The PDK used here is IHP SG13G2 with a modified .lib file: the timing, capacitance and power values were changed, while the .lef, .gds and wire RC files are unchanged. All results below are for the modified .lib, and differ from what the original PDK gives.

**src/rtl/fb_write_scheduler_if.sv**
```systemverilog
// fb_write_scheduler_if: requester handshakes, clear control and registered framebuffer write port.
interface fb_write_scheduler_if #(parameter int AW = 19);
    logic          clear_req, clear_val;
    logic          m_valid, m_data, m_ready;
    logic [AW-1:0] m_addr;
    logic          t_valid, t_data, t_ready;
    logic [AW-1:0] t_addr;
    logic          fb_we, fb_din, busy, clear_done;
    logic [AW-1:0] fb_addr;
    modport master (
        output clear_req, clear_val, m_valid, m_addr, m_data, t_valid, t_addr, t_data,
        input  m_ready, t_ready, fb_we, fb_addr, fb_din, busy, clear_done
    );
    modport slave (
        input  clear_req, clear_val, m_valid, m_addr, m_data, t_valid, t_addr, t_data,
        output m_ready, t_ready, fb_we, fb_addr, fb_din, busy, clear_done
    );
endinterface

```
**src/rtl/fb_write_scheduler.sv**
```systemverilog
// fb_write_scheduler: round-robin arbitration of mouse/text pixel writes plus a full-framebuffer clear.
module fb_write_scheduler #(
    parameter int FB_WORDS = 307200,
    parameter int AW       = 19
) (
    input logic               clk,
    input logic               rst,
    fb_write_scheduler_if.slave bus
);
    localparam logic [0:0] IDLE  = 1'b0;
    localparam logic [0:0] CLEAR = 1'b1;
    localparam int         LASTI = FB_WORDS - 1;
    localparam logic [AW:0]   LIMIT = FB_WORDS[AW:0];
    localparam logic [AW-1:0] LAST  = LASTI[AW-1:0];
    logic [0:0]    state;
    logic          last_t, clr_val, arb, w_data, w_ok;
    logic [AW-1:0] cnt, w_addr;
    always_comb begin
        arb         = state == IDLE && !bus.clear_req;
        bus.m_ready = arb && bus.m_valid && (!bus.t_valid || last_t);
        bus.t_ready = arb && bus.t_valid && (!bus.m_valid || !last_t);
        w_addr      = bus.t_ready ? bus.t_addr : bus.m_addr;
        w_data      = bus.t_ready ? bus.t_data : bus.m_data;
        w_ok        = {1'b0, w_addr} < LIMIT;
    end
    // busy tracks clear writes in flight, so it spans exactly the FB_WORDS write cycles
    always_ff @(posedge clk or posedge rst) begin
        if (rst) begin
            state          <= IDLE;
            last_t         <= 1'b1;
            clr_val        <= 1'b0;
            cnt            <= '0;
            bus.fb_we      <= 1'b0;
            bus.fb_addr    <= '0;
            bus.fb_din     <= 1'b0;
            bus.busy       <= 1'b0;
            bus.clear_done <= 1'b0;
        end else begin
            bus.fb_we      <= 1'b0;
            bus.busy       <= 1'b0;
            bus.clear_done <= 1'b0;
            if (state == CLEAR) begin
                bus.fb_we      <= 1'b1;
                bus.fb_addr    <= cnt;
                bus.fb_din     <= clr_val;
                bus.busy       <= 1'b1;
                bus.clear_done <= cnt == LAST;
                state          <= cnt == LAST ? IDLE : CLEAR;
                cnt            <= cnt == LAST ? '0 : cnt + 1'b1;
            end else if (bus.clear_req) begin
                state   <= CLEAR;
                clr_val <= bus.clear_val;
                cnt     <= '0;
            end else if (bus.m_ready || bus.t_ready) begin
                last_t    <= bus.t_ready;
                bus.fb_we <= w_ok;
                if (w_ok) begin
                    bus.fb_addr <= w_addr;
                    bus.fb_din  <= w_data;
                end
            end
        end
    end
endmodule

```
**src/flat_wrapper.sv**
```systemverilog
// flat-port wrapper written by rule: the top's interface ports become plain ports
module fb_write_scheduler_flat 
#(
    parameter int FB_WORDS = 307200,
    parameter int AW       = 19
)
  (clk, rst, bus_clear_req, bus_clear_val, bus_m_valid, bus_m_addr, bus_m_data, bus_t_valid, bus_t_addr, bus_t_data, bus_m_ready, bus_t_ready, bus_fb_we, bus_fb_addr, bus_fb_din, bus_busy, bus_clear_done);
  fb_write_scheduler_if #(.AW(AW)) bus_i ();
  input logic clk;
  input logic rst;
  input wire logic [$bits(bus_i.clear_req)-1:0] bus_clear_req;
  input wire logic [$bits(bus_i.clear_val)-1:0] bus_clear_val;
  input wire logic [$bits(bus_i.m_valid)-1:0] bus_m_valid;
  input wire logic [$bits(bus_i.m_addr)-1:0] bus_m_addr;
  input wire logic [$bits(bus_i.m_data)-1:0] bus_m_data;
  input wire logic [$bits(bus_i.t_valid)-1:0] bus_t_valid;
  input wire logic [$bits(bus_i.t_addr)-1:0] bus_t_addr;
  input wire logic [$bits(bus_i.t_data)-1:0] bus_t_data;
  output wire logic [$bits(bus_i.m_ready)-1:0] bus_m_ready;
  output wire logic [$bits(bus_i.t_ready)-1:0] bus_t_ready;
  output wire logic [$bits(bus_i.fb_we)-1:0] bus_fb_we;
  output wire logic [$bits(bus_i.fb_addr)-1:0] bus_fb_addr;
  output wire logic [$bits(bus_i.fb_din)-1:0] bus_fb_din;
  output wire logic [$bits(bus_i.busy)-1:0] bus_busy;
  output wire logic [$bits(bus_i.clear_done)-1:0] bus_clear_done;
  assign bus_i.clear_req = bus_clear_req;
  assign bus_i.clear_val = bus_clear_val;
  assign bus_i.m_valid = bus_m_valid;
  assign bus_i.m_addr = bus_m_addr;
  assign bus_i.m_data = bus_m_data;
  assign bus_i.t_valid = bus_t_valid;
  assign bus_i.t_addr = bus_t_addr;
  assign bus_i.t_data = bus_t_data;
  assign bus_m_ready = bus_i.m_ready;
  assign bus_t_ready = bus_i.t_ready;
  assign bus_fb_we = bus_i.fb_we;
  assign bus_fb_addr = bus_i.fb_addr;
  assign bus_fb_din = bus_i.fb_din;
  assign bus_busy = bus_i.busy;
  assign bus_clear_done = bus_i.clear_done;
  fb_write_scheduler #(.FB_WORDS(FB_WORDS), .AW(AW)) u_core (.clk(clk), .rst(rst), .bus(bus_i));
endmodule
```
**config.mk**
```make
export PLATFORM = ihp-sg13g2
export DESIGN_NAME = fb_write_scheduler_flat
export DESIGN_NICKNAME = d
export VERILOG_FILES = /design/src/rtl/fb_write_scheduler_if.sv /design/src/rtl/fb_write_scheduler.sv /design/src/flat_wrapper.sv
export SDC_FILE = /design/constraint.sdc
export NUM_CORES = 1
export LEC_CHECK = 0
export ABC_AREA = 1
export BUFFER_PORTS_ARGS = -buffer_cell sg13g2_buf_2
export CAP_MARGIN = 40
export CORE_MARGIN = 22
export CORE_UTILIZATION = 40
export DETAILED_ROUTE_END_ITERATION = 6
export LIB_FILES = /design/modified/sg13g2_stdcell_typ_1p20V_25C.lib
export SYNTH_ARGS = -nofsm -noshare
export SYNTH_HDL_FRONTEND = slang
export SYNTH_SLANG_ARGS = --single-unit
```
**constraint.sdc**
```tcl
create_clock -name clk -period 2.95 [get_ports clk]
set_input_delay 0.59 -clock clk [delete_from_list [all_inputs] [get_ports clk]]
set_output_delay 0.59 -clock clk [all_outputs]
set_load 0.1 [all_outputs]
```
**ihp-sg13g2_excerpts/config.mk**
```make
# Some lines of ihp-sg13g2/config.mk
# A value set with ?= is a default, which the design's own settings replace.
export DONT_USE_CELLS += \
sg13g2_lgcp_1 \
sg13g2_sighold \
sg13g2_slgcp_1 \
sg13g2_dfrbp_2
export IO_PLACER_V ?= Metal2
export IO_PLACER_H ?= Metal3
export CORE_MARGIN ?= 17.5
export PLACE_DENSITY ?= 0.65
export MIN_ROUTING_LAYER    ?= Metal2
export MAX_ROUTING_LAYER    ?= Metal5
```
**ihp-sg13g2_excerpts/tech.lef**
```lef
# Some lines of ihp-sg13g2/lef/sg13g2_tech.lef
LAYER Metal1
  TYPE ROUTING ;
  DIRECTION HORIZONTAL ;
  PITCH 0.42 ;
  WIDTH 0.16 ;
END Metal1
LAYER Metal2
  TYPE ROUTING ;
  DIRECTION VERTICAL ;
  PITCH 0.48 ;
  WIDTH 0.20 ;
END Metal2
LAYER Metal3
  TYPE ROUTING ;
  DIRECTION HORIZONTAL ;
  PITCH 0.42 ;
  WIDTH 0.20 ;
END Metal3
LAYER Metal4
  TYPE ROUTING ;
  DIRECTION VERTICAL ;
  PITCH 0.48 ;
  WIDTH 0.20 ;
END Metal4
LAYER Metal5
  TYPE ROUTING ;
  DIRECTION HORIZONTAL ;
  PITCH 0.42 ;
  WIDTH 0.20 ;
END Metal5
# Some lines of ihp-sg13g2/lef/sg13g2_stdcell.lef
SITE CoreSite
  CLASS CORE ;
  SIZE 0.48 BY 3.78 ;
END CoreSite
```
**ihp-sg13g2_excerpts/setRC.tcl**
```tcl
# Some lines of ihp-sg13g2/setRC.tcl
# kohm/um and pF/um, for estimates until the routed wires are extracted.
set_layer_rc -layer Metal2 -resistance 2.53519E-03 -capacitance 1.69121E-04
set_layer_rc -layer Metal3 -resistance 1.54329E-03 -capacitance 1.82832E-04
set_layer_rc -layer Metal4 -resistance 6.31424E-04 -capacitance 1.66454E-04
set_layer_rc -layer Metal5 -resistance 6.84051E-04 -capacitance 8.57431E-05
set_wire_rc -signal -resistance 2.07259E-03 -capacitance 1.73072E-04
set_wire_rc -clock -resistance 2.48603E-03 -capacitance 1.44812E-04
```
**ihp-sg13g2_excerpts/modified/cells.lib**
```liberty
/* modified .lib: these are not the original PDK's values */
/* Excerpt of the modified library that the flow read. It holds, for a selection of cell families,
   the type with the most total area after synthesis of the first run. It also covers part of the
   worst setup path after synthesis of the first run. Some of that path's arcs have their delay
   table, with only the index points near the path's slews and loads. Further tables are examples,
   with their first few index points only. Everything else is left out. */
/* /design/modified/sg13g2_stdcell_typ_1p20V_25C.lib (modified) */
library (sg13g2_stdcell_typ_1p20V_25C) {
  delay_model : table_lookup;
  capacitive_load_unit (1,pf);
  leakage_power_unit : "1pW";
  time_unit : "1ns";
  voltage_unit : "1V";
  nom_voltage : 1.2;
  power_lut_template (POWER_7x7ds1) {
    variable_1 : input_transition_time;
    variable_2 : total_output_net_capacitance;
  }
  lu_table_template (TIMING_DELAY_7x7ds1) {
    variable_1 : input_net_transition;
    variable_2 : total_output_net_capacitance;
  }
  power_lut_template (passive_POWER_7x1ds1) {
    variable_1 : input_transition_time;
  }
  cell (sg13g2_a21o_1) {
    area : 12.7008;
    cell_leakage_power : 216.866;
    pin (X) {
      direction : "output";
      function : "((A1*A2)+B1)";
      max_capacitance : 0.3;
      timing () {
        related_pin : "A1";
        timing_sense : positive_unate;
        timing_type : combinational;
        cell_rise (TIMING_DELAY_7x7ds1) {
          index_1 ("0.0186, 0.0966");
          index_2 ("0.001, 0.0234, 0.039");
          values ( \
            "0.0823841, 0.154489, 0.199382", \
            "0.118976, 0.191208, 0.23608" \
          );
        }
      }
    }
    pin (A1) {
      direction : "input";
      capacitance : 0.00279911;
    }
    pin (A2) {
      direction : "input";
      capacitance : 0.00289156;
    }
    pin (B1) {
      direction : "input";
      capacitance : 0.00271058;
    }
  }
  cell (sg13g2_buf_1) {
    area : 7.2576;
    cell_leakage_power : 134.587;
    pin (X) {
      direction : "output";
      function : "A";
      max_capacitance : 0.3;
      timing () {
        related_pin : "A";
        timing_sense : positive_unate;
        timing_type : combinational;
        cell_rise (TIMING_DELAY_7x7ds1) {
          index_1 ("0.0186, 0.0966");
          index_2 ("0.0648, 0.108, 0.18");
          values ( \
            "0.186963, 0.284285, 0.446487", \
            "0.214399, 0.311869, 0.473993" \
          );
        }
        cell_fall (TIMING_DELAY_7x7ds1) {
          index_1 ("0.0186, 0.0966, 0.174");
          index_2 ("0.001, 0.0234, 0.039");
          values ( \
            "0.0426856, 0.0873917, 0.115647", \
            "0.0692399, 0.11513, 0.143439", \
            "0.085391, 0.132406, 0.160803" \
          );
        }
      }
    }
    pin (A) {
      direction : "input";
      capacitance : 0.00210495;
    }
  }
  cell (sg13g2_buf_2) {
    area : 9.072;
    pin (X) {
      direction : "output";
      function : "A";
      max_capacitance : 0.6;
      timing () {
        related_pin : "A";
        timing_sense : positive_unate;
        timing_type : combinational;
        cell_fall (TIMING_DELAY_7x7ds1) {
          index_1 ("0.0186, 0.0966, 0.174");
          index_2 ("0.001, 0.0468");
          values ( \
            "0.0494486, 0.0992801", \
            "0.0788362, 0.129721", \
            "0.0981574, 0.150585" \
          );
        }
      }
    }
    pin (A) {
      direction : "input";
      capacitance : 0.00243591;
    }
  }
  cell (sg13g2_dfrbpq_1) {
    area : 48.9888;
    cell_leakage_power : 1133.35;
    pin (Q) {
      direction : "output";
      function : "IQ";
      max_capacitance : 0.3;
      timing () {
        related_pin : "CLK";
        timing_sense : non_unate;
        timing_type : rising_edge;
        cell_rise (TIMING_DELAY_7x7ds1) {
          index_1 ("0.0186, 0.0966, 0.174");
          index_2 ("0.001, 0.0234");
          values ( \
            "0.175069, 0.248143", \
            "0.217149, 0.290866", \
            "0.245898, 0.31948" \
          );
        }
      }
    }
    pin (CLK) {
      direction : "input";
      capacitance : 0.00224344;
      internal_power () {
        rise_power (passive_POWER_7x1ds1) {
          index_1 ("0.0186, 0.0966, 0.174");
          values ( \
            "0.00784323, 0.00756895, 0.0075877" \
          );
        }
      }
    }
    pin (D) {
      direction : "input";
      capacitance : 0.00114989;
    }
    pin (RESET_B) {
      direction : "input";
      capacitance : 0.00412019;
    }
    ff (IQ,IQN) {
      clear : "RESET_B'";
      clocked_on : "CLK";
      next_state : "D";
    }
  }
  cell (sg13g2_inv_1) {
    area : 5.4432;
    cell_leakage_power : 74.9738;
    pin (Y) {
      direction : "output";
      function : "!(A)";
      max_capacitance : 0.3;
      timing () {
        related_pin : "A";
        timing_sense : negative_unate;
        timing_type : combinational;
        cell_rise (TIMING_DELAY_7x7ds1) {
          index_1 ("0.0186, 0.0966");
          index_2 ("0.001, 0.0234");
          values ( \
            "0.0170687, 0.0704644", \
            "0.0330617, 0.105725" \
          );
        }
      }
    }
    pin (A) {
      direction : "input";
      capacitance : 0.00321154;
    }
  }
  cell (sg13g2_mux2_1) {
    area : 18.144;
    cell_leakage_power : 270.973;
    pin (X) {
      direction : "output";
      function : "(!S*A0)+(S*A1)";
      max_capacitance : 0.3;
      timing () {
        related_pin : "A0";
        timing_sense : positive_unate;
        timing_type : combinational;
        cell_rise (TIMING_DELAY_7x7ds1) {
          index_1 ("0.0186, 0.0966");
          index_2 ("0.001, 0.0234, 0.039");
          values ( \
            "0.0723191, 0.136964, 0.177597", \
            "0.104828, 0.169777, 0.210499" \
          );
        }
      }
    }
    pin (A0) {
      direction : "input";
      capacitance : 0.00289177;
    }
    pin (A1) {
      direction : "input";
      capacitance : 0.00299999;
    }
    pin (S) {
      direction : "input";
      capacitance : 0.00525232;
    }
  }
  cell (sg13g2_nand2_1) {
    area : 7.2576;
    cell_leakage_power : 111.306;
    pin (Y) {
      direction : "output";
      function : "!(A*B)";
      max_capacitance : 0.3;
      timing () {
        related_pin : "B";
        timing_sense : negative_unate;
        timing_type : combinational;
        cell_fall (TIMING_DELAY_7x7ds1) {
          index_1 ("0.0966, 0.174");
          index_2 ("0.001, 0.0234");
          values ( \
            "0.0459647, 0.127096", \
            "0.0569578, 0.151196" \
          );
        }
      }
      internal_power () {
        related_pin : "B";
        rise_power (POWER_7x7ds1) {
          index_1 ("0.0186, 0.0966");
          index_2 ("0.001, 0.0234");
          values ( \
            "0.00191815, 0.00206323", \
            "0.00176814, 0.00192937" \
          );
        }
      }
    }
    pin (A) {
      direction : "input";
      capacitance : 0.00210673;
    }
    pin (B) {
      direction : "input";
      capacitance : 0.00217403;
    }
  }
  cell (sg13g2_nor2_1) {
    area : 7.2576;
    cell_leakage_power : 90.3866;
    pin (Y) {
      direction : "output";
      function : "!(A+B)";
      max_capacitance : 0.3;
    }
    pin (A) {
      direction : "input";
      capacitance : 0.00231092;
    }
    pin (B) {
      direction : "input";
      capacitance : 0.00221849;
    }
  }
  cell (sg13g2_nor2_2) {
    area : 10.8864;
    pin (Y) {
      direction : "output";
      function : "!(A+B)";
      max_capacitance : 0.3;
      timing () {
        related_pin : "B";
        timing_sense : negative_unate;
        timing_type : combinational;
        cell_rise (TIMING_DELAY_7x7ds1) {
          index_1 ("0.0186, 0.0966");
          index_2 ("0.001, 0.0234, 0.039");
          values ( \
            "0.0372731, 0.119181, 0.17397", \
            "0.0619019, 0.15989, 0.21591" \
          );
        }
      }
    }
    pin (A) {
      direction : "input";
      capacitance : 0.00441052;
    }
    pin (B) {
      direction : "input";
      capacitance : 0.00425928;
    }
  }
  cell (sg13g2_o21ai_1) {
    area : 9.072;
    cell_leakage_power : 296.338;
    pin (Y) {
      direction : "output";
      function : "!((A1+A2)*B1)";
      max_capacitance : 0.3;
      timing () {
        related_pin : "A1";
        timing_sense : negative_unate;
        timing_type : combinational;
        cell_rise (TIMING_DELAY_7x7ds1) {
          index_1 ("0.0186, 0.0966");
          index_2 ("0.001, 0.0234");
          values ( \
            "0.0541416, 0.181138", \
            "0.0772321, 0.207386" \
          );
        }
      }
      internal_power () {
        related_pin : "B1";
        rise_power (POWER_7x7ds1) {
          index_1 ("0.0186, 0.0966, 0.174");
          index_2 ("0.001, 0.0234, 0.039");
          values ( \
            "0.00138091, 0.00179967, 0.00179346", \
            "0.00125586, 0.00160722, 0.00163899", \
            "0.00137676, 0.00148926, 0.00160045" \
          );
        }
      }
    }
    pin (A1) {
      direction : "input";
      capacitance : 0.00354013;
    }
    pin (A2) {
      direction : "input";
      capacitance : 0.00350763;
    }
    pin (B1) {
      direction : "input";
      capacitance : 0.00337011;
    }
  }
  cell (sg13g2_or2_1) {
    area : 9.072;
    cell_leakage_power : 121.789;
    pin (X) {
      direction : "output";
      function : "(A+B)";
      max_capacitance : 0.3;
      timing () {
        related_pin : "A";
        timing_sense : positive_unate;
        timing_type : combinational;
        cell_rise (TIMING_DELAY_7x7ds1) {
          index_1 ("0.0186, 0.0966");
          index_2 ("0.001, 0.0234");
          values ( \
            "0.040584, 0.0880855", \
            "0.0673419, 0.11522" \
          );
        }
      }
    }
    pin (A) {
      direction : "input";
      capacitance : 0.00232062;
    }
    pin (B) {
      direction : "input";
      capacitance : 0.00215929;
    }
  }
  cell (sg13g2_xnor2_1) {
    area : 14.5152;
    cell_leakage_power : 434.33;
    pin (Y) {
      direction : "output";
      function : "!(A^B)";
      max_capacitance : 0.3;
      timing () {
        related_pin : "A";
        timing_sense : non_unate;
        timing_type : combinational;
        cell_rise (TIMING_DELAY_7x7ds1) {
          index_1 ("0.0186, 0.0966");
          index_2 ("0.001, 0.0234, 0.039");
          values ( \
            "0.0489565, 0.167773, 0.248712", \
            "0.073744, 0.196725, 0.277991" \
          );
        }
      }
    }
    pin (A) {
      direction : "input";
      capacitance : 0.00550935;
    }
    pin (B) {
      direction : "input";
      capacitance : 0.00498654;
    }
  }
}
```
(results with the modified .lib)
Word level (Yosys, flattened, before mapping)
Cells that the tools add are included.
W data, S select, Z words.
- bits in registers: 45
- latch bits: 0
- bits in writable memories: 0
- bits in read-only memories: 0
- input bits: 46
- output and inout bits: 25
- memories: 0
- $add $sub $neg: 1
- $mul: 0
- div/mod/pow operators: 0
- $lt $le $gt $ge: 1
- eq/ne operators: 2
- shift operators: 0
- mux-type cells: 21
- bitwise logic cells: 2
- reduce and logical (&&, ||, !) cells: 18
- operators by type and width (cell ; count):
    $mux W19 ; 8
    $add A19 B1 Y19 const B ; 1
    $eq A19 B19 Y1 const B ; 1
    $lt A19 B19 Y1 const B ; 1
    $mux W1 ; 13
    $reduce_and A3 Y1 ; 2
    $reduce_bool A2 Y1 ; 3
    $logic_and A1 B1 Y1 ; 5
    $logic_not A1 Y1 ; 4
    $logic_or A1 B1 Y1 ; 3
    $ne A2 B1 Y1 const B ; 1
    $not A1 Y1 ; 2
    $reduce_and A2 Y1 ; 1

Depth between registers and ports, before layout
Gate-level depths: netlist of the first run.
- depth after elaboration: 10
- gate-level depth with buffers: 15
- depth with buffers taken out: 14

Worst setup path after synthesis of the first run
OpenSTA, ideal clock, no wires.
- kind: input to output
- start: in bus_clear_req
- end: out bus_t_ready
- arrival: 1.287 ns
- path slack: 1.074 ns
- stages: 6
- buffers on the path: 3
- cells stage by stage: nor2_2 nand2_1 buf_2 buf_1 inv_1 buf_1
- cells in the longest elaborated chain, start to end: 4
- RTL lines (what ; RTL line ; source):
    start, declared ; flat_wrapper.sv:11 ; input wire logic [$bits(bus_i.clear_req)-1:0] bus_clear_req;
    $logic_not A1 Y1 ; fb_write_scheduler.sv:19 ; arb = state == IDLE && !bus.clear_req;
    $logic_and A1 B1 Y1 ; fb_write_scheduler.sv:19 ;
    $logic_and A1 B1 Y1 (2 in series) ; fb_write_scheduler.sv:21 ; bus.t_ready = arb && bus.t_valid && (!bus.m_valid || !last_t);
    end, declared ; flat_wrapper.sv:20 ; output wire logic [$bits(bus_i.t_ready)-1:0] bus_t_ready;
Every way passes these cells.

Final worst setup path of the first run
Ends and elaborated chain as after synthesis.

Use of the excerpt's cells after synthesis of the first run
- instances and area (cell ; count ; total area (um2)):
    dfrbpq_1 ; 45 ; 2204.5
    nand2_1 ; 84 ; 609.6
    o21ai_1 ; 54 ; 489.9
    inv_1 ; 49 ; 266.7
    mux2_1 ; 4 ; 72.6
    buf_1 ; 9 ; 65.3
    buf_2 ; 4 ; 36.3
    a21o_1 ; 2 ; 25.4
    nor2_1 ; 2 ; 14.5
    xnor2_1 ; 1 ; 14.5
    nor2_2 ; 1 ; 10.9
    or2_1 ; 1 ; 9.1
    other types (10) ; 63 ; 615.0
    total ; 319 ; 4434.3

Worst setup path after synthesis of the first run, arc by arc
OpenSTA, ideal clock, no wires.
- kind: input to output
- arrival at the input port: 0.5900 ns
- arcs (cell ; timing arc ; transitions ; slew at the input (ns) ; load capacitance (pF) ; arc delay (ns)):
    nor2_2 ; B->Y ; fall->rise ; 0.0000 ; 0.0163 ; 0.0846
    nand2_1 ; B->Y ; rise->fall ; 0.1023 ; 0.0024 ; 0.0519
    buf_2 ; A->X ; fall->fall ; 0.0277 ; 0.0309 ; 0.0855
    buf_1 ; A->X ; fall->fall ; 0.0479 ; 0.0306 ; 0.1108
    inv_1 ; A->Y ; fall->rise ; 0.0821 ; 0.0064 ; 0.0468
    buf_1 ; A->X ; rise->rise ; 0.0383 ; 0.1194 ; 0.3169
- arrival: 1.2865 ns
- required time: 2.3600 ns
- path slack: 1.0735 ns

(results with the modified .lib)
==> run metrics, run 1 <==
core area 0.0107 mm^2; Synth Area per Inst 13.9 um^2; die area 0.0223 mm^2; gp weighted congestion 0.499; CTS tree built; critical path cell sequence buf_2 > nor2_2 > nand2_1 > buf_1 > inv_1 > buf_2; Max stage delay cell, worst path buf_2; Final Power 0.817 mW; drt pass-1 iters 4; largest net degree at the start of global routing 9; per-cell routed wire length 23.4 um; RSZ-0062 raised after global routing no; Synthesized Nets 365; Peak Freq 508 MHz; nets 457; vias in the first global route 2,361; initial core utilization 41.3%; CP Capture Type primary output; Row Count 27; Hold-fix buffers, CTS 0; pwr/cell area 155 mW/mm^2; most frequent cell after synthesis nand2_1; Leakage 631 nW; initial antenna violation count 0; Worst-path clk slew 0.03 ns; CP required 2.36 ns; WHS Endpoint u_core.bus.fb_addr[16]; first-pass GRT wire length 14.7 mm; Ports 71; vias per inst 5.55; final setup fails 0; tap cells 0; arrival time worst endpoint 1.38 ns; Reg-to-Reg End u_core.bus.fb_addr[4]; area grow syn2layout 19.2%; htree depth 3; DRT iter0 DRCs 74; final WL 9.63 mm; number of synthesized register bits 45; Routed Antenna Nets 0; Max rail drop VDD 0.00124 V; R2R Path Start u_core.state; Max-Slew Margin vs Limit 92.0%; post-cts resize count 0; Gate Count Post-Synth 319; gr ovfl total 0; Area contributors post-synth dfrbpq_1, nand2_1, o21ai_1; chip height 149 um; share of cells above drive strength 1 20.6%; synth cell count leaders nand2_1, o21ai_1, inv_1; GRT Total Usage 6.00%; Max-cap violations 0; DIE WIDTH 149 um; critical path type input port to primary output; Worst Hold Class register to register; Pins Over Slew Limit 0; hold depth 2; dpl hpwl 8.04 mm; family with the most delay on the worst path buffers and inverters; most used cell, CP buf_2; CTS Sinks 45; worst hold slack 0.289 ns; Crit path largest cell delay 0.20 ns; Fin Clk Skew 0.00561 ns; HP Start u_core.bus.fb_addr[16]; pins over their fanout limit 0; post-CTS setup buffer count 0; diode count 0; Seq/Total Area, Yosys 49.7%; Worst Setup Start Kind input port; worst-case reg-to-reg path depth 15; CTS Buf Count 9; Synth top area share 49.7%; critical path fanouts, max 8; main flop type after synthesis dfrbpq_1; r2r setup slk 1.30 ns; Worst Tran Pin Value 0.201 ns; total number of vias 2,286; WP buf/inv 4; Skew-Pair Late Insertion Delay 0.18 ns; distinct cell type count after synthesis 22; Setup TNS 0 ns; Synth area leader dfrbpq_1; status complete, no violations; min cycle time layout 1.97 ns; port buffer count 70; Post-Syn Area 0.00443 mm^2; Synthesis Warnings 1; final hold vios 0; CTS Buffer Depth 2; period utilization 66.7%; clock root cell buf_4; drt drc 0
-- cell type report --
cell class                 count  area [um^2]
fill                         668         5440
sequential                    45         2200
multi-input combinational    209         1830
timing repair buffer          96          824
inverter                      50          274
clock buffer                  12          158
-- worst max-delay path by stage --
| stage | depth (start not counted) | to | from |
|---|---|---|---|
| global route | 6 | bus_t_ready | bus_clear_req |
| detailed placement | 16 | u_core.bus.fb_addr[5] | bus_clear_req |
| finish | 6 | bus_t_ready | bus_clear_req |
| CTS | 6 | bus_t_ready | bus_clear_req |
| floorplan | 6 | bus_t_ready | bus_clear_req |
| global placement | 16 | u_core.bus.fb_addr[4] | bus_clear_req |
-- tightest hold or removal path, cell delays in order (launching register included) --
cell	delay (ns)
dfrbpq_1	0.19
nand2_1	0.03
o21ai_1	0.03
-- state kept, by name, summed over array words and instances, names as in the netlist --
| signal | count |
|---|---|
| u_core.bus.fb_addr | 19 |
| u_core.bus.fb_we | 1 |
| u_core.state | 1 |
| u_core.last_t | 1 |
| u_core.cnt | 19 |
| u_core.clr_val | 1 |
| u_core.bus.clear_done | 1 |
| u_core.bus.fb_din | 1 |
| u_core.bus.busy | 1 |
-- metrics by stage --
step	setup WS [ns]	cell area, um^2	cells	util, %
floorplan	1.07	4430	319	-
global route	0.901	5290	412	49.3
finish	0.983	5290	412	49.3
global placement	0.965	5130	400	47.8
CTS	0.984	5290	412	49.3
detailed placement	0.908	5130	400	47.8
-- kinds of logic (layout without fill, tap and decap cells) --
logic type | after synthesis | count (layout) | share of synthesized area, %
AO/OA/AOI/OAI | 59 | 59 | 12.3
XOR/XNOR | 1 | 1 | 0.327
flip-flops | 45 | 45 | 49.7
multiplexers | 4 | 4 | 1.64
AND/OR/NAND/NOR | 145 | 145 | 26.9
buffers and inverters | 65 | 158 | 9.12
-- power by group --
| group | switching, mW | internal (mW) |
|---|---|---|
| Clock | 0.119 | 0.109 |
| Sequential | 0.000382 | 0.554 |
| Combinational | 0.0164 | 0.0180 |
-- metal layers --
metal   vias up  part of all wire [%]  GRT usage (%)  routed length, um
Metal3       44                    46           9.81               4400
Metal5        -                 0.042              0                  4
Metal1     1253                     -              -                  -
Metal4        2                   1.3              0                126
Metal2      987                    53           14.8               5090
-- placed cells by master, fill, tap and decap left out --
cell       n
nor4_1     1
nor2_2     1
nand2_2    1
or2_1      1
a21o_1     2
nand3_1   28
buf_1     26
inv_2      1
nor2_1     2
o21ai_1   54
nand2_1   84
xnor2_1    1
buf_2     73
buf_4      9
dfrbpq_1  45
nand4_1   13
inv_1     49
mux2_1     4
nand3b_1   1
a22oi_1    2
a21oi_1    1
nand2b_1  13
(Power assumes the default switching activity.)
==> run 2: changes to the inputs <==
- ABC_AREA: 1 -> 0
- clock period: 2.95 -> 1.87 ns (I/O delays scaled with it)
(results with the modified .lib)
==> run 2 against run 1 <==
Count of clock-buffer cells in the layout unchanged. Synthesized cell count decreased by 20%. Highest routed layer unchanged. Area after synthesis increased by 2.4%.
==> run metrics, run 2 <==
status complete, no violations; DIE WIDTH 151 um; sw frac 35.8%; initial core utilization 40.4%; min cycle time layout 1.42 ns; Synth Area per Inst 17.9 um^2; share of cells above drive strength 1 25.6%; Worst-path clk slew 0.03 ns; CP Capture Type primary output; WHS Endpoint u_core.last_t; Pins Over Slew Limit 0; Crit path largest cell delay 0.20 ns; Max rail drop VDD 0.00372 V; Synth top area share 48.6%; CTS Sinks 45; Comb pwr share 30.8%; total number of vias 2,077; CP required 1.50 ns; Worst Setup Start Kind input port; CTS tree built; fin area 0.00532 mm^2; pins over their fanout limit 0; critical path type input port to primary output; Gate Count Post-Synth 254; vias in the first global route 2,153; distinct cell type count after synthesis 30; area grow syn2layout 17.3%; initial antenna violation count 0; Max-Slew Margin vs Limit 87.6%; most used cell, CP buf_2; synth cell count leaders dfrbpq_1, mux2_1, nor2_1; Synthesized Nets 300; Worst Hold Class register to register; drt pass-1 iters 4; GRT Total Usage 5.80%; Synthesis Warnings 1; most frequent cell after synthesis dfrbpq_1; Max-cap violations 0; hold depth 2; arrival time worst endpoint 1.05 ns; final WL 9.45 mm; tap cells 0; Leakage 690 nW; nets 389; largest net degree at the start of global routing 9; post-CTS setup buffer count 0; Row Count 28; HP Start u_core.last_t; dpl hpwl 7.85 mm; first-pass GRT wire length 14.3 mm; chip height 151 um; vias per inst 6.04; commonest non-fill, non-tap cell in the layout buf_2; Hold-fix buffers, CTS 0; die area 0.0227 mm^2; P_int 1.47 mW; Register Area 0.00220 mm^2; final hold vios 0; Seq/Total Area, Yosys 48.6%; crit path launch bus_clear_req; Clock power frac 15.7%; Area contributors post-synth dfrbpq_1, mux2_1, nor2_1; Post-DP Area 0.00517 mm^2; per-cell routed wire length 27.5 um; critical path cell sequence buf_2 > nor2_2 > nand3_1 > inv_4 > buf_1 > buf_2; Fin Clk Skew 0.00486 ns; drt drc 0; RSZ-0062 raised after global routing no; P_sw 0.822 mW; port buffer count 70; period utilization 75.9%; commonest non-fill, non-tap cells in the layout buf_2, dfrbpq_1, mux2_1; Max stage delay cell, worst path buf_2; r2r setup slk 0.53 ns; CTS Buf Count 9; worst-case reg-to-reg path depth 8; diode count 0; R2R Path Start u_core.state; core area 0.0112 mm^2; main flop type after synthesis dfrbpq_1; CTS Buffer Depth 2; gp weighted congestion 0.466; DRT iter0 DRCs 77; critical path fanouts, max 7; Reg-to-Reg End u_core.bus.fb_addr[5]; Skew-Pair Late Insertion Delay 0.18 ns; Post-Syn Area 0.00454 mm^2; Peak Freq 705 MHz; multi-input logic area 0.00211 mm^2; sequential share of power 53.5%; Ports 71; pwr/cell area 431 mW/mm^2; gr ovfl total 0; post-cts resize count 0; number of synthesized register bits 45; Layout fillers 662; Synth area leader dfrbpq_1; htree depth 3; Routed Antenna Nets 0; clock root cell buf_4; registers with the most flip-flops u_core.bus.fb_addr x19, u_core.cnt x19; final setup fails 0; Setup TNS 0 ns; Worst Tran Pin Value 0.310 ns
-- run 2: changes by cell type after synthesis, sizes merged, moves of 9 or more --
cell / previous run / this run
inv: 50 / 13
mux2: 4 / 43
nor3: 0 / 9
nor2: 3 / 27
nand2: 85 / 19
nand3: 28 / 19
nand4: 13 / 3
o21ai: 54 / 18
-- run 2: cell families (layout without fill, tap and decap cells) --
kind of cell | count (synthesis) | after routing | share of synthesized area, %
AOI/OAI and AO/OA | 33 | 33 | 7.11
xor gates and xnor gates | 8 | 8 | 2.56
buffers and inverters | 24 | 114 | 4.96
DFF | 45 | 45 | 48.6
muxes | 43 | 43 | 17.2
and+or+nand+nor | 101 | 101 | 19.6
-- run 2: metal layers --
metal	vias to the layer above	track usage [%]	wire length, um
Metal2	931	15.9	5470
Metal3	45	8.25	3760
Metal4	2	0	206
Metal1	1099	-	-
Metal5	-	0	10
-- run 2: cell type report --
type,instances,share of cell area [%]
inverter,13,1.47
clock buffer,12,2.97
sequential,45,41.4
multi-input combinational,185,39.6
timing repair buffer,89,14.5
-- run 2: worst max path at each step --
stage,cells past startpoint,end,slack [ns]
final,6,bus_t_ready,0.45
after floorplan,3,bus_m_ready,0.27
after CTS,6,bus_t_ready,0.45
after detailed placement,10,u_core.bus.fb_addr[7],0.38
after global placement,10,u_core.bus.fb_addr[5],0.42
after global routing,6,bus_t_ready,0.40
-- run 2: power by group through the flow --
stage | Combinational [mW] | Clock, mW | Sequential [mW]
2_1_floorplan | 0.198 | 0 | 1.55
3_3_place_gp | 0.705 | 0 | 1.23
3_5_place_dp | 0.710 | 0 | 1.24
4_1_cts | 0.712 | 0.372 | 1.23
5_1_grt | 0.756 | 0.402 | 1.25
6_report | 0.707 | 0.360 | 1.23
-- run 2: through the flow --
step           setup WS, ns  util, %  total power [mW]  hold slack [ns]  std cells
2_1_floorplan         0.267        -              1.75            0.251        254
3_3_place_gp          0.423     46.0              1.94            0.309        332
3_5_place_dp          0.384     46.0              1.95            0.311        332
4_1_cts               0.449     47.4              2.31            0.321        344
5_1_grt               0.401     47.4              2.40            0.340        344
6_report              0.451     47.4              2.29            0.318        344
-- run 2: worst max-delay path: cells and delay by family --
kind / cells / cell delay [ns]
simple gates: 2 / 0.24
buf+inv: 4 / 0.43
==> run 3: changes to the inputs <==
- PLACE_DENSITY: unset -> 0.66
- clock period: 1.87 -> 1.2 ns (I/O delays scaled with it)
(results with the modified .lib)
==> run 3 against run 2 <==
First-iteration DRC count shrank 27%. Combinational power grew 67%. Critical path depth shrank 1. Core utilization grew 2.2 points. Global-route usage is the same. Cell count grew 5.5%. Count of clock-buffer cells in the layout is the same. Critical path type is now register to register.
==> run metrics, run 3 (synthesis results as in run 2) <==
Worst Tran Pin Value 0.248 ns; post-cts resize count 0; Clock power frac 15.7%; HP Start bus_clear_req; period utilization 89.8%; DRT iter0 DRCs 56; initial antenna violation count 0; drt pass-1 iters 4; final WL 9.55 mm; per-cell routed wire length 26.3 um; first-pass GRT wire length 14.5 mm; CTS Sinks 45; gr ovfl total 0; vias in the first global route 2,272; Worst-path clk slew 0.04 ns; Max-Slew Margin vs Limit 90.1%; CP Capture Type register; Worst Hold Class input port to register; die area 0.0227 mm^2; initial core utilization 40.4%; Ports 71; commonest non-fill, non-tap cells in the layout buf_2, dfrbpq_1, mux2_1; sw frac 35.6%; registers with the most flip-flops u_core.bus.fb_addr x19, u_core.cnt x19; dpl hpwl 7.82 mm; arrival time worst endpoint 1.12 ns; total number of vias 2,142; R2R Path Start u_core.cnt[2]; commonest non-fill, non-tap cell in the layout buf_2; CP required 1.24 ns; htree depth 3; diode count 0; status complete, no violations; Post-DP Area 0.00541 mm^2; Worst Setup Start Kind register; crit path launch u_core.cnt[2]; critical path cell sequence nand4_1 > nor4_2 > buf_2 > nand3_1 > o21ai_1; share of cells above drive strength 1 26.7%; tap cells 0; clock root cell buf_4; area grow syn2layout 22.7%; Final Power 3.60 mW; Comb pwr share 32.7%; largest net degree at the start of global routing 9; nets 408; DIE WIDTH 151 um; RSZ-0062 raised after global routing no; core area 0.0112 mm^2; Layout fillers 674; GRT Total Usage 5.80%; chip height 151 um; P_sw 1.28 mW; fin area 0.00557 mm^2; Crit path largest cell delay 0.24 ns; CTS tree built; CTS Buf Count 9; Register Area 0.00220 mm^2; Peak Freq 928 MHz; pwr/cell area 646 mW/mm^2; vias per inst 5.90; CTS Buffer Depth 2; drt drc 0; Max rail drop VDD 0.00615 V; Max-cap violations 0; critical path fanouts, max 5; Setup TNS 0 ns; final hold vios 0; min cycle time layout 1.08 ns; multi-input logic area 0.00211 mm^2; sequential share of power 51.6%; Leakage 661 nW; final setup fails 0; Pins Over Slew Limit 0; P_int 2.32 mW; Routed Antenna Nets 0; Max stage delay cell, worst path dfrbpq_1; critical path type register to register; Skew-Pair Late Insertion Delay 0.18 ns; Fin Clk Skew 0.00643 ns; pins over their fanout limit 0; Row Count 28; gp weighted congestion 0.467; port buffer count 70
## run 3: area by class of cell
type,instances,share of cell area (%)
inverter,13,1.40
sequential,45,39.6
clock buffer,12,2.83
multi-input combinational,185,37.9
timing repair buffer,108,18.3
## run 3: worst max-delay path: cells and delay by family, from the launching register on
kind	cells	cell delay (ns)
and+or+nand+nor	3	0.51
AOI/OAI and AO/OA	1	0.08
DFF	1	0.24
buffers and inverters	1	0.11
## run 3: through the flow
stage          util, %  hold slack, ns  setup slack [ns]  std cells
3_5_place_dp      48.1           0.316            0.0350        350
2_1_floorplan        -           0.251             0.182        254
4_1_cts           49.5           0.211             0.110        362
3_3_place_gp      48.1           0.311            0.0665        350
6_report          49.6           0.216             0.122        363
5_1_grt           49.6           0.208            0.0423        363
## run 3: power groups by stage
stage	Clock [mW]	Sequential (mW)	Combinational, mW
6_report	0.564	1.86	1.18
5_1_grt	0.633	1.89	1.25
4_1_cts	0.585	1.86	1.18
3_5_place_dp	0	1.87	1.18
3_3_place_gp	0	1.87	1.18
2_1_floorplan	0	2.42	0.309
## run 3: path summary, 6_finish.rpt
check | cells past startpoint | slack, ns | endpoint
worst max-delay path | 5 | 0.12 | u_core.cnt[18]
worst min-delay path | 2 | 0.22 | u_core.cnt[3]
worst max register to register | 5 | 0.12 | u_core.cnt[18]
worst min register to register | 2 | 0.32 | u_core.bus.fb_addr[18]
max in group asynchronous | 4 | 0.54 | u_core.bus.fb_din
min in group asynchronous | 2 | 0.38 | u_core.cnt[17]
## run 3: what timing repair did
item / CTS / global route
setup buffers: 0 / 1
hold buffers: 0 / 0
endpoints found under the setup margin: 0 / 1
## run 3: metal layers
metal / global-route usage (%) / routed length, um
Metal5: 0 / 0
Metal4: 0 / 179
Metal3: 8.52 / 3880
Metal2: 15.6 / 5490
